===== src/rtl/riscv_pkg.sv =====
// rtl/riscv_pkg.sv - shared fetch widths, reset constants and the fetch packet type
package riscv_pkg;

    localparam int PC_WIDTH    = 16;
    localparam int INSTR_WIDTH = 32;

    localparam logic [PC_WIDTH-1:0]    RESET_PC  = 16'h0000;
    localparam logic [INSTR_WIDTH-1:0] NOP_INSTR = 32'h00000013;

    typedef struct packed {
        logic [PC_WIDTH-1:0]    pc;
        logic [INSTR_WIDTH-1:0] instr;
    } fetch_pkt_t;

    function automatic logic [PC_WIDTH-1:0] word_align(input logic [PC_WIDTH-1:0] addr);
        return {addr[PC_WIDTH-1:2], 2'b00};
    endfunction

endpackage


===== src/rtl/fetch_stage_if.sv =====
// rtl/fetch_stage_if.sv - fetch-to-decode valid/ready handshake carrying {pc, instr}
interface fetch_stage_if;
    import riscv_pkg::*;

    logic                   if_valid;
    logic                   if_ready;
    logic [PC_WIDTH-1:0]    if_pc;
    logic [INSTR_WIDTH-1:0] if_instr;

    modport master (output if_valid, output if_pc, output if_instr, input if_ready);
    modport slave  (input if_valid, input if_pc, input if_instr, output if_ready);

endinterface


===== src/rtl/fetch_skid_buffer.sv =====
// rtl/fetch_skid_buffer.sv - 2-entry in-order holding buffer; head entry is the decode output register
module fetch_skid_buffer
    import riscv_pkg::*;
(
    input  logic       clk,
    input  logic       rst,
    input  logic       push,
    input  fetch_pkt_t push_pkt,
    input  logic       pop,
    input  logic       flush,
    output logic       head_valid,
    output fetch_pkt_t head_pkt,
    output logic       full,
    output logic       empty,
    output logic [1:0] count
);

    logic       skid_valid;
    fetch_pkt_t skid_pkt;
    logic       pop_eff;

    assign pop_eff = pop & head_valid;
    assign full    = head_valid & skid_valid;
    assign empty   = ~head_valid;
    assign count   = {1'b0, head_valid} + {1'b0, skid_valid};

    // Entries fill head first, so skid_valid implies head_valid and order is preserved.
    always_ff @(posedge clk) begin
        if (rst) begin
            head_valid <= 1'b0;
            skid_valid <= 1'b0;
            head_pkt   <= '{pc: '0, instr: NOP_INSTR};
            skid_pkt   <= '{pc: '0, instr: NOP_INSTR};
        end else if (flush) begin
            head_valid <= 1'b0;
            skid_valid <= 1'b0;
        end else if (pop_eff) begin
            if (skid_valid) begin
                head_pkt <= skid_pkt;
                if (push) begin
                    skid_pkt <= push_pkt;
                end else begin
                    skid_valid <= 1'b0;
                end
            end else if (push) begin
                head_pkt <= push_pkt;
            end else begin
                head_valid <= 1'b0;
            end
        end else if (push) begin
            if (!head_valid) begin
                head_pkt   <= push_pkt;
                head_valid <= 1'b1;
            end else if (!skid_valid) begin
                skid_pkt   <= push_pkt;
                skid_valid <= 1'b1;
            end
        end
    end

endmodule


===== src/rtl/fetch_stage.sv =====
// rtl/fetch_stage.sv - PC, imem issue control and inflight tracking feeding the decode handshake
module fetch_stage
    import riscv_pkg::*;
#(
    parameter logic [PC_WIDTH-1:0] RESET_PC = riscv_pkg::RESET_PC
) (
    input  logic                   clk,
    input  logic                   rst,
    output logic                   imem_en,
    output logic [PC_WIDTH-1:0]    imem_addr,
    input  logic [INSTR_WIDTH-1:0] imem_rdata,
    input  logic                   redirect_valid,
    input  logic [PC_WIDTH-1:0]    redirect_pc,
    fetch_stage_if.master          dec,
    output logic [PC_WIDTH-1:0]    pc,
    output logic [PC_WIDTH-1:0]    pc_next
);

    logic                inflight;
    logic [PC_WIDTH-1:0] inflight_pc;
    logic                fire;
    logic [2:0]          occ;
    logic                buf_valid;
    fetch_pkt_t          head_pkt;
    fetch_pkt_t          ret_pkt;
    logic                buf_full;
    logic                buf_empty;
    logic [1:0]          buf_count;

    assign fire    = buf_valid & dec.if_ready;
    assign occ     = {1'b0, buf_count} + {2'b00, inflight} - {2'b00, fire};
    assign ret_pkt = '{pc: inflight_pc, instr: imem_rdata};

    // An outstanding request already owns a slot, so issue only while a slot is left.
    assign imem_en   = ~rst & ~redirect_valid & (occ < 3'd2);
    assign imem_addr = pc;

    always_comb begin
        pc_next = pc;
        if (rst) begin
            pc_next = RESET_PC;
        end else if (redirect_valid) begin
            pc_next = word_align(redirect_pc);
        end else if (imem_en) begin
            pc_next = pc + PC_WIDTH'(4);
        end
    end

    always_ff @(posedge clk) begin
        pc <= pc_next;
        if (rst) begin
            inflight    <= 1'b0;
            inflight_pc <= '0;
        end else begin
            inflight <= imem_en;
            if (imem_en) begin
                inflight_pc <= pc;
            end
        end
    end

    fetch_skid_buffer u_skid (
        .clk        (clk),
        .rst        (rst),
        .push       (inflight),
        .push_pkt   (ret_pkt),
        .pop        (fire),
        .flush      (redirect_valid),
        .head_valid (buf_valid),
        .head_pkt   (head_pkt),
        .full       (buf_full),
        .empty      (buf_empty),
        .count      (buf_count)
    );

    assign dec.if_valid = ~buf_empty;
    assign dec.if_pc    = head_pkt.pc;
    assign dec.if_instr = head_pkt.instr;

    no_overflow: assert property (@(posedge clk) disable iff (rst)
        !(inflight && buf_full && !fire && !redirect_valid));

endmodule


===== src/flat_wrapper.sv =====
// flat-port wrapper written by rule: the top's interface ports become plain ports
module fetch_stage_flat import riscv_pkg::*;
#(
    parameter logic [PC_WIDTH-1:0] RESET_PC = riscv_pkg::RESET_PC
)
  (clk, rst, imem_en, imem_addr, imem_rdata, redirect_valid, redirect_pc, pc, pc_next, dec_if_valid, dec_if_pc, dec_if_instr, dec_if_ready);
  fetch_stage_if dec_i ();
  input  logic clk;
  input  logic rst;
  output logic imem_en;
  output logic [PC_WIDTH-1:0] imem_addr;
  input  logic [INSTR_WIDTH-1:0] imem_rdata;
  input  logic redirect_valid;
  input  logic [PC_WIDTH-1:0] redirect_pc;
  output logic [PC_WIDTH-1:0] pc;
  output logic [PC_WIDTH-1:0] pc_next;
  output wire logic [$bits(dec_i.if_valid)-1:0] dec_if_valid;
  output wire logic [$bits(dec_i.if_pc)-1:0] dec_if_pc;
  output wire logic [$bits(dec_i.if_instr)-1:0] dec_if_instr;
  input wire logic [$bits(dec_i.if_ready)-1:0] dec_if_ready;
  assign dec_if_valid = dec_i.if_valid;
  assign dec_if_pc = dec_i.if_pc;
  assign dec_if_instr = dec_i.if_instr;
  assign dec_i.if_ready = dec_if_ready;
  fetch_stage #(.RESET_PC(RESET_PC)) u_core (.clk(clk), .rst(rst), .imem_en(imem_en), .imem_addr(imem_addr), .imem_rdata(imem_rdata), .redirect_valid(redirect_valid), .redirect_pc(redirect_pc), .dec(dec_i), .pc(pc), .pc_next(pc_next));
endmodule

===== config.mk =====
export PLATFORM = ihp-sg13g2
export DESIGN_NAME = fetch_stage_flat
export DESIGN_NICKNAME = d
export VERILOG_FILES = /design/src/rtl/riscv_pkg.sv /design/src/rtl/fetch_stage_if.sv /design/src/rtl/fetch_skid_buffer.sv /design/src/rtl/fetch_stage.sv /design/src/flat_wrapper.sv
export SDC_FILE = /design/constraint.sdc
export NUM_CORES = 1
export LEC_CHECK = 0
export BUFFER_PORTS_ARGS = -buffer_cell sg13g2_buf_2
export CAP_MARGIN = 20
export CORE_UTILIZATION = 50
export CTS_BUF_LIST = sg13g2_buf_16
export DETAILED_ROUTE_END_ITERATION = 8
export PLACE_DENSITY = 0.75
export SKIP_CTS_REPAIR_TIMING = 1
export SYNTH_ARGS = -nofsm -noshare
export SYNTH_HDL_FRONTEND = slang
export SYNTH_SLANG_ARGS = --single-unit

===== constraint.sdc =====
create_clock -name clk -period 1.5 [get_ports clk]
set_input_delay 0.075 -clock clk [delete_from_list [all_inputs] [get_ports clk]]
set_output_delay 0.075 -clock clk [all_outputs]
set_load 0.05 [all_outputs]

======== Word level (Yosys, flattened, before mapping) ========
Cells that the tools add are included.
cells by class
  reduce and logical (&&, ||, !) cells .... 8
  bitwise operators ....................... 6
  add/sub/neg operators ................... 4
  $lt $le $gt $ge ......................... 1
  multiplexer cells ....................... 22
  eq/ne operators ......................... 5
operators by type and width
  kind                                                                           count
  48-bit two-way mux                                                             10
  16-bit two-way mux                                                             3
  16-bit by 3-bit adder with 16-bit output (second input constant)               1
  1-bit two-way mux                                                              9
  2-bit inequality test (second input constant)                                  3
  2-bit nonzero test                                                             3
  5-bit AND reduction                                                            1
  1-bit bitwise AND                                                              4
  2-bit by 1-bit inequality test with 1-bit output (second input constant)       2
  4-bit AND reduction                                                            1
  2-bit by 1-bit adder with 3-bit output                                         1
  3-bit by 2-bit less-than comparator with 1-bit output (second input constant)  1
  3-bit AND reduction                                                            1
  3-bit by 1-bit subtractor with 3-bit output                                    1
  1-bit by 1-bit adder with 2-bit output                                         1
  1-bit inverter                                                                 2
  2-bit AND reduction                                                            1
  2-bit OR reduction                                                             1
storage, ports and cells
  input bits .............................. 52
  flip-flop bits (word level) ............. 131
  output and inout port bits .............. 98
  logic and storage cells ................. 55

======== Logic depth before layout (Yosys ltp) ========
Gate-level depths: netlist (run 1).
  depth after elaboration ................. 8
  depth in mapped cells ................... 10
  depth with buffers taken out ............ 6

======== By module ========
A second synthesis (run 1) with hierarchy kept.
unflattened totals
  cells, all modules ...................... 854
  area, all modules ....................... 13480.7 um^2
modules (own cells, without submodules)
  module             times used  cells each  sequential area each (um^2)  area each (um^2)
  fetch_skid_buffer  1           624         4800.9                       10055.3
  fetch_stage        1           230         1616.6                       3425.4

======== Least setup slack after synthesis (run 1) ========
OpenSTA, ideal clock, no wires.
  path kind ............................... register to register
  from .................................... register u_core.u_skid.head_valid
  to ...................................... register u_core.pc[6], in the netlist u_core.imem_addr[6]
  path slack .............................. -602 ps
  cell stages (with the launch flop) ...... 10
  setup time .............................. 338 ps
  data arrival time ....................... 1764 ps
  buffers on the path ..................... 4
  data required time ...................... 1162 ps
  period minus slack after synthesis ...... 2102 ps
  cells stage by stage .................... dfrbpq_1 > buf_8 > nor2b_2 > or4_1 > buf_8 > and2_1 > buf_8 > buf_8 > nor3_1 > nor4_1
on the way
  word-level cells in the longest chain between the ends .. 8
  elaborated cells between the ends (all ways) .. 9
  those cells by class .................... add/sub: 3; order compare: 1; mux: 3; bitwise: 2
RTL lines
  element                                                  RTL line                 text
  from (decl)                                              fetch_skid_buffer.sv:11  output logic head_valid,
  from (signal assigned)                                   fetch_skid_buffer.sv:30  head_valid <= 1'b0;
  from (signal assigned)                                   fetch_skid_buffer.sv:35  head_valid <= 1'b0;
  from (signal assigned)                                   fetch_skid_buffer.sv:48  head_valid <= 1'b0;
  1-bit by 1-bit adder with 2-bit output                   fetch_skid_buffer.sv:25  assign count = {1'b0, head_valid} + {1'b0, skid_valid};
  2-bit by 1-bit adder with 3-bit output                   fetch_stage.sv:31        assign occ = {1'b0, buf_count} + {2'b00, inflight} - {2'b00, fire};
  3-bit by 1-bit subtractor with 3-bit output *            fetch_stage.sv:31
  3-bit by 2-bit less-than comparator with 1-bit output *  fetch_stage.sv:35        assign imem_en = ~rst & ~redirect_valid & (occ < 3'd2);
  1-bit bitwise AND *                                      fetch_stage.sv:35
  16-bit two-way mux *                                     fetch_stage.sv:44        end else if (imem_en) begin
  16-bit two-way mux *                                     fetch_stage.sv:42        end else if (redirect_valid) begin
  16-bit two-way mux *                                     fetch_stage.sv:40        if (rst) begin
  via pc_next[6]                                           flat_wrapper.sv:16       output logic [PC_WIDTH-1:0] pc_next;
  to (signal assigned)                                     fetch_stage.sv:50        pc <= pc_next;
  to (decl)                                                fetch_stage.sv:15        output logic [PC_WIDTH-1:0] pc,
The timed path passes the listed nets; every way through them passes the cells marked *.
A chain may end at the register's enable or synchronous reset.

======== Final worst setup path (run 1) ========
  from .................................... register u_core.pc[2], in the netlist u_core.imem_addr[2]
  to ...................................... output port pc_next[13]
on the way
  word-level cells in the longest chain between the ends .. 4
RTL lines
  element                                   RTL line            text
  16-bit by 3-bit adder with 16-bit output  fetch_stage.sv:45   pc_next = pc + PC_WIDTH'(4);
  16-bit two-way mux                        fetch_stage.sv:44
  16-bit two-way mux                        fetch_stage.sv:42
  16-bit two-way mux                        fetch_stage.sv:40
  to (decl)                                 flat_wrapper.sv:16
Every way passes these cells.

==> out/results.txt, run 1 <==
outcome -> complete, but fails checks
violated checks -> max-fanout violations, negative setup slack
area delta synth->final -> 46.5%
Die H -> 189 um
max-fanout violation count -> 1
largest net degree at the start of global routing -> 17
Static Leak -> 521 nW
mux share of post-synthesis cell area -> 7.66%
H-tree Lvls -> 5
class of the tightest hold or removal check -> in -> reg
Synth Register Bits -> 131
gate count of the mapped netlist -> 707
nets -> 1149
Ys Warns -> 1
mean post-synth cell area -> 16.8 um^2
CP Launch Type -> flop
relative slew slack -> 90.6%
die footprint -> 35700 um^2
IO Count -> 150
vias in the first global route -> 5942
die width -> 189 um
Post-Syn Area -> 11800 um^2
Metal3 WL -> 11.5 mm
root buffer cell -> buf_16
CTS tree -> built
WL Metal2 -> 14.1 mm
final WL -> 26.0 mm
fin util -> 74.7%
ratio of total power to cell area -> 705 nW/um^2
Num Clock Sinks -> 131
Ant. Diodes -> 0
CP required -> 1.42 ns
uppermost layer routed -> Metal4
CTS Buf Count -> 49
DR vias/cell -> 5.31
I/O Buffers -> 147
crit share post-route -> 103%
site row count -> 40
Worst setup EP type -> output pin
Clock transition at path regs -> 0.02 ns
largest family of logic cells by synthesized area -> simple AND/OR/NAND/NOR gates
TritonRoute pass-1 iters -> 4
CP arrival -> 1.47 ns
HPWL Detailed -> 17.8 mm
Setup-failing EPs final -> 3
kind of critical path -> reg -> out
routed length on Metal4 -> 386 um
Starting Density -> 51.0%
Compound-Gate Fraction of Synth Area -> 6.40%
XOR/XNOR Fraction of Synth Area -> 0.245%
Final Skew -> 0.00432 ns
core box area -> 23200 um^2
initial antenna violation count -> 0
sequential-to-total area share from yosys stat -> 54.2%
simple logic cell fraction of the synthesized area -> 24.6%
CTS Buffer Depth -> 3
Min Clock Period, post-route -> 1.54 ns
wire per inst -> 23.6 um
initial drt markers -> 256
total track usage -> 9.34%
distinct cell type count after synthesis -> 33
DR DRC count -> 0
Taps Inserted -> 0
final hold viol count -> 0
worst slew pin tran -> 0.235 ns
share of layout cells above drive strength 1 -> 22.7%
GR Overflow Total -> 0
maximum VDD drop -> 0.0188 V
via count -> 5835
CP Max Fanout -> 6
Max Transition Viols Final -> 0
unrepaired setup endpoints after global routing -> true
worst-skew pair later-pin latency -> 0.28 ns
first-pass GRT wire length -> 38.7 mm
remaining antenna violation count -> 0
maxcap violations -> 0
PnR worst setup slack -> -0.0442 ns
Total Power -> 0.0122 W
routability cong. -> 0.564
hold_ws -> 0.0180 ns
FMAX -> 0.648 GHz
-- stage by stage --
stage          setup TNS [ns]  worst slack [ns]  area (um^2)  std cells
2_1_floorplan           -1.39            -0.346        13000        837
4_1_cts                -0.933            -0.128        16400       1039
6_report              -0.0805           -0.0442        17400       1099
5_1_grt                -0.767            -0.169        17400       1099
3_3_place_gp                0             0.231        14100        986
3_5_place_dp                0             0.201        14100        986
-- cell type report --
cell class	instances	area (um^2)
flip-flops and latches	131	6440
fillers	970	5870
multi-input cells	492	4760
repair buffers	285	2910
clock buffers	49	2220
tie cells	131	951
inverters	7	50.8
clock inverters	4	21.8
-- worst max-delay path: stages, from the launching register on --
cell and delay, ns:
dfrbpq_2 0.19, and3_2 0.20, buf_8 0.10, nand4_1 0.14, a21oi_2 0.12, nor3_1 0.07, nor4_2 0.21, buf_8 0.15
-- cell usage after synthesis, drive strengths merged --
master  number  area, um^2
nand4        8        87.1
a22oi        2        21.7
and3         8         102
nor4         8        87.1
nor3        56         515
dfrbpq     131        6420
a221oi       2        29.0
nand3b       2        25.4
or4          1        14.5
nand2b       1        9.07
mux2        50         907
tiehi        1        7.26
a21oi       74         671
or3          1        12.7
nand2      139        1010
nor2b        5        49.0
nor2       108         787
or2          2        18.1
xnor2        2        29.0
o21ai        4        36.3
and4         3        43.5
inv          7        50.8
nand3        9        81.6
buf         76         767
and2         7        63.5
-- routing by layer --
metal / vias to the layer above / GRT usage [%]
Metal5: - / 0
Metal4: 0 / 0
Metal3: 96 / 15.2
Metal2: 2629 / 23.0
Metal1: 3110 / -
-- cells by family after synthesis --
kind of cell              after synthesis
muxes                                  50
other                                   1
AOI/OAI and AO/OA                      82
and+or+nand+nor                       358
xor gates and xnor gates                2
buffers and inverters                  83
DFF                                   131
-- sequential cells by signal (all words and copies together) (netlist names) --
register                  flops
u_core.imem_addr             16
u_core.inflight               1
u_core.inflight_pc           16
u_core.u_skid.head_pkt       48
u_core.u_skid.head_valid      1
u_core.u_skid.skid_pkt       48
u_core.u_skid.skid_valid      1
-- where the power goes --
part           total, W  internal, W  switching [W]
clock network   0.00629      0.00473        0.00156
registers       0.00497      0.00490      0.0000669
logic          0.000976     0.000352       0.000624
-- final timing paths --
path / from / endpoint / slack [ns] / cells after the start
worst max-delay path: u_core.imem_addr[2] / pc_next[13] / -0.04 / 7
worst min-delay path: redirect_pc[5] / u_core.imem_addr[5] / 0.02 / 3
worst max register to register: u_core.u_skid.head_valid / u_core.u_skid.head_pkt[19] / 0.17 / 7
worst min register to register: u_core.u_skid.skid_pkt[7] / u_core.u_skid.skid_pkt[7] / 0.29 / 2
-- cells in the final DEF, fill, tap and decap left out, types with 6 or more instances in the layout --
cell type | netlist | routed
buf_2 | 18 | 140
nand2_1 | 138 | 136
tiehi | 1 | 131
dfrbpq_1 | 131 | 118
nor2_1 | 107 | 107
buf_1 | 44 | 91
a21oi_1 | 74 | 68
nor3_1 | 55 | 52
mux2_1 | 50 | 50
buf_16 | 0 | 49
dlygate4sd3_1 | 0 | 33
buf_8 | 9 | 15
dfrbpq_2 | 0 | 13
inv_1 | 6 | 10
nand3_1 | 9 | 9
nand4_1 | 8 | 8
nor4_2 | 0 | 8
and3_1 | 8 | 7
and2_1 | 7 | 6
a21oi_2 | 0 | 6
buf_4 | 5 | 6
(Power assumes the default switching activity.)
==> run 2, diff against run 1 <==
--- a/config.mk
+++ b/config.mk
@@ -12,6 +12,7 @@
 export DETAILED_ROUTE_END_ITERATION = 8
 export PLACE_DENSITY = 0.75
 export SKIP_CTS_REPAIR_TIMING = 1
+export SKIP_LAST_GASP = 1
 export SYNTH_ARGS = -nofsm -noshare
 export SYNTH_HDL_FRONTEND = slang
 export SYNTH_SLANG_ARGS = --single-unit
==> constraint.sdc (replaced) <==
create_clock -name clk -period 1.7 [get_ports clk]
set_input_delay 0.34 -clock clk [delete_from_list [all_inputs] [get_ports clk]]
set_output_delay 0.34 -clock clk [all_outputs]
set_load 0.05 [all_outputs]
==> out/results.txt, run 2 (same netlist as run 1, synthesis figures left out) <==
worst slew pin tran -> 0.247 ns
H-tree Lvls -> 5
max-fanout violation count -> 1
kind of critical path -> reg -> out
PnR worst setup slack -> -0.0281 ns
crit share post-route -> 102%
grt Metal4 use -> 0.0999%
outcome -> complete, but fails checks
Clock transition at path regs -> 0.02 ns
largest net degree at the start of global routing -> 17
TritonRoute pass-1 iters -> 4
wire per inst -> 22.7 um
CP required -> 1.36 ns
Setup-failing EPs final -> 5
critical path's largest stage delay -> 0.18 ns
initial drt markers -> 265
total track usage -> 9.18%
Ant. Diodes -> 0
Num Clock Sinks -> 131
ratio of total power to cell area -> 635 nW/um^2
relative slew slack -> 90.2%
CTS tree -> built
Fillers -> 1033
root buffer cell -> buf_16
nets -> 1126
global routing usage on Metal3 -> 14.4%
CP arrival -> 1.39 ns
most frequent cells in the layout -> 148 x buf_2, 137 x nand2_1, 131 x tiehi, 121 x dfrbpq_1, 107 x nor2_1
class of the tightest hold or removal check -> in -> reg
GR peak layer -> Metal2
routability cong. -> 0.567
violated checks -> max-fanout violations, negative setup slack
via count -> 5594
worst-skew pair later-pin latency -> 0.29 ns
Metal2 Usage GRT -> 23.1%
I/O Buffers -> 147
FMAX -> 0.579 GHz
Total Power -> 0.0107 W
DR vias/cell -> 5.20
Min Clock Period, post-route -> 1.73 ns
HPWL Detailed -> 18.3 mm
crit-path cells -> and3_2 > buf_2 > nand4_1 > a21oi_2 > nor3_1 > nor4_2 > buf_8
maximum VDD drop -> 0.00982 V
top flop regs -> u_core.u_skid.head_pkt x48, u_core.u_skid.skid_pkt x48
final hold viol count -> 0
Worst setup EP type -> output pin
CTS Buffer Depth -> 3
Static Leak -> 536 nW
Multi-input gate area -> 4760 um^2
CP Launch Type -> flop
worst slack, placed -> -0.0232 ns
CP Max Fanout -> 5
unrepaired setup endpoints after global routing -> true
Starting Density -> 51.0%
site row count -> 40
maxcap violations -> 0
core box area -> 23200 um^2
share of layout cells above drive strength 1 -> 23.7%
DR DRC count -> 0
Final Skew -> 0.0114 ns
Die H -> 189 um
die footprint -> 35700 um^2
die width -> 189 um
commonest non-fill, non-tap cell in the layout -> buf_2
Taps Inserted -> 0
first-pass GRT wire length -> 38.0 mm
GR Overflow Total -> 0
Slowest cell on crit path -> dfrbpq_2
Reg area -> 6440 um^2
CTS Buf Count -> 49
area delta synth->final -> 42.7%
initial antenna violation count -> 0
final WL -> 24.5 mm
IO Count -> 150
vias in the first global route -> 5913
remaining antenna violation count -> 0
Max Transition Viols Final -> 0
[run 2: layer usage]
layer | vias to the layer above | wire [um] | share of wire (%)
Metal5 | - | 0 | 0
Metal4 | 0 | 367 | 1.5
Metal1 | 3060 | - | -
Metal2 | 2460 | 13500 | 55
Metal3 | 74 | 10600 | 43
[run 2: per-stage QoR]
step	setup TNS, ns	std cells	area [um^2]	hold WS [ns]	util [%]
2_1_floorplan	-0.722	837	13000	0.277	-
3_3_place_gp	0	1000	14200	0.286	61.2
3_5_place_dp	-0.0289	1002	14200	0.289	61.3
4_1_cts	-1.70	1055	16500	0.212	70.9
5_1_grt	-1.07	1076	16900	0.198	72.8
6_report	-0.0883	1076	16900	0.233	72.8
[run 2: worst paths after layout]
| path | start | endpoint | slack [ns] | cells after the start |
|---|---|---|---|---|
| max | u_core.imem_addr[2] | pc_next[13] | -0.03 | 7 |
| min | imem_rdata[8] | u_core.u_skid.skid_pkt[8] | 0.23 | 3 |
| max reg2reg | u_core.u_skid.head_valid | u_core.u_skid.head_pkt[41] | 0.30 | 8 |
| min reg2reg | u_core.u_skid.skid_pkt[39] | u_core.u_skid.skid_pkt[39] | 0.30 | 2 |
[run 2: critical path: cells and delay by family (launching register included)]
kind | cells | cell delay [ns]
flip-flops | 1 | 0.18
AND/OR/NAND/NOR | 4 | 0.57
buffers and inverters | 2 | 0.24
AO/OA/AOI/OAI | 1 | 0.12
[run 2: layout make-up]
type | count | area share, %
flip-flops and latches | 131 | 38.1
multi-input cells | 492 | 28.2
repair buffers | 262 | 14.6
clock buffers | 49 | 13.1
tie cells | 131 | 5.62
inverters | 7 | 0.301
clock inverters | 4 | 0.129
[run 2: where the power goes]
group | total (W) | switching (W) | internal, W
Sequential | 0.00438 | 0.0000514 | 0.00432
Clock | 0.00553 | 0.00135 | 0.00417
Combinational | 0.000830 | 0.000547 | 0.000283
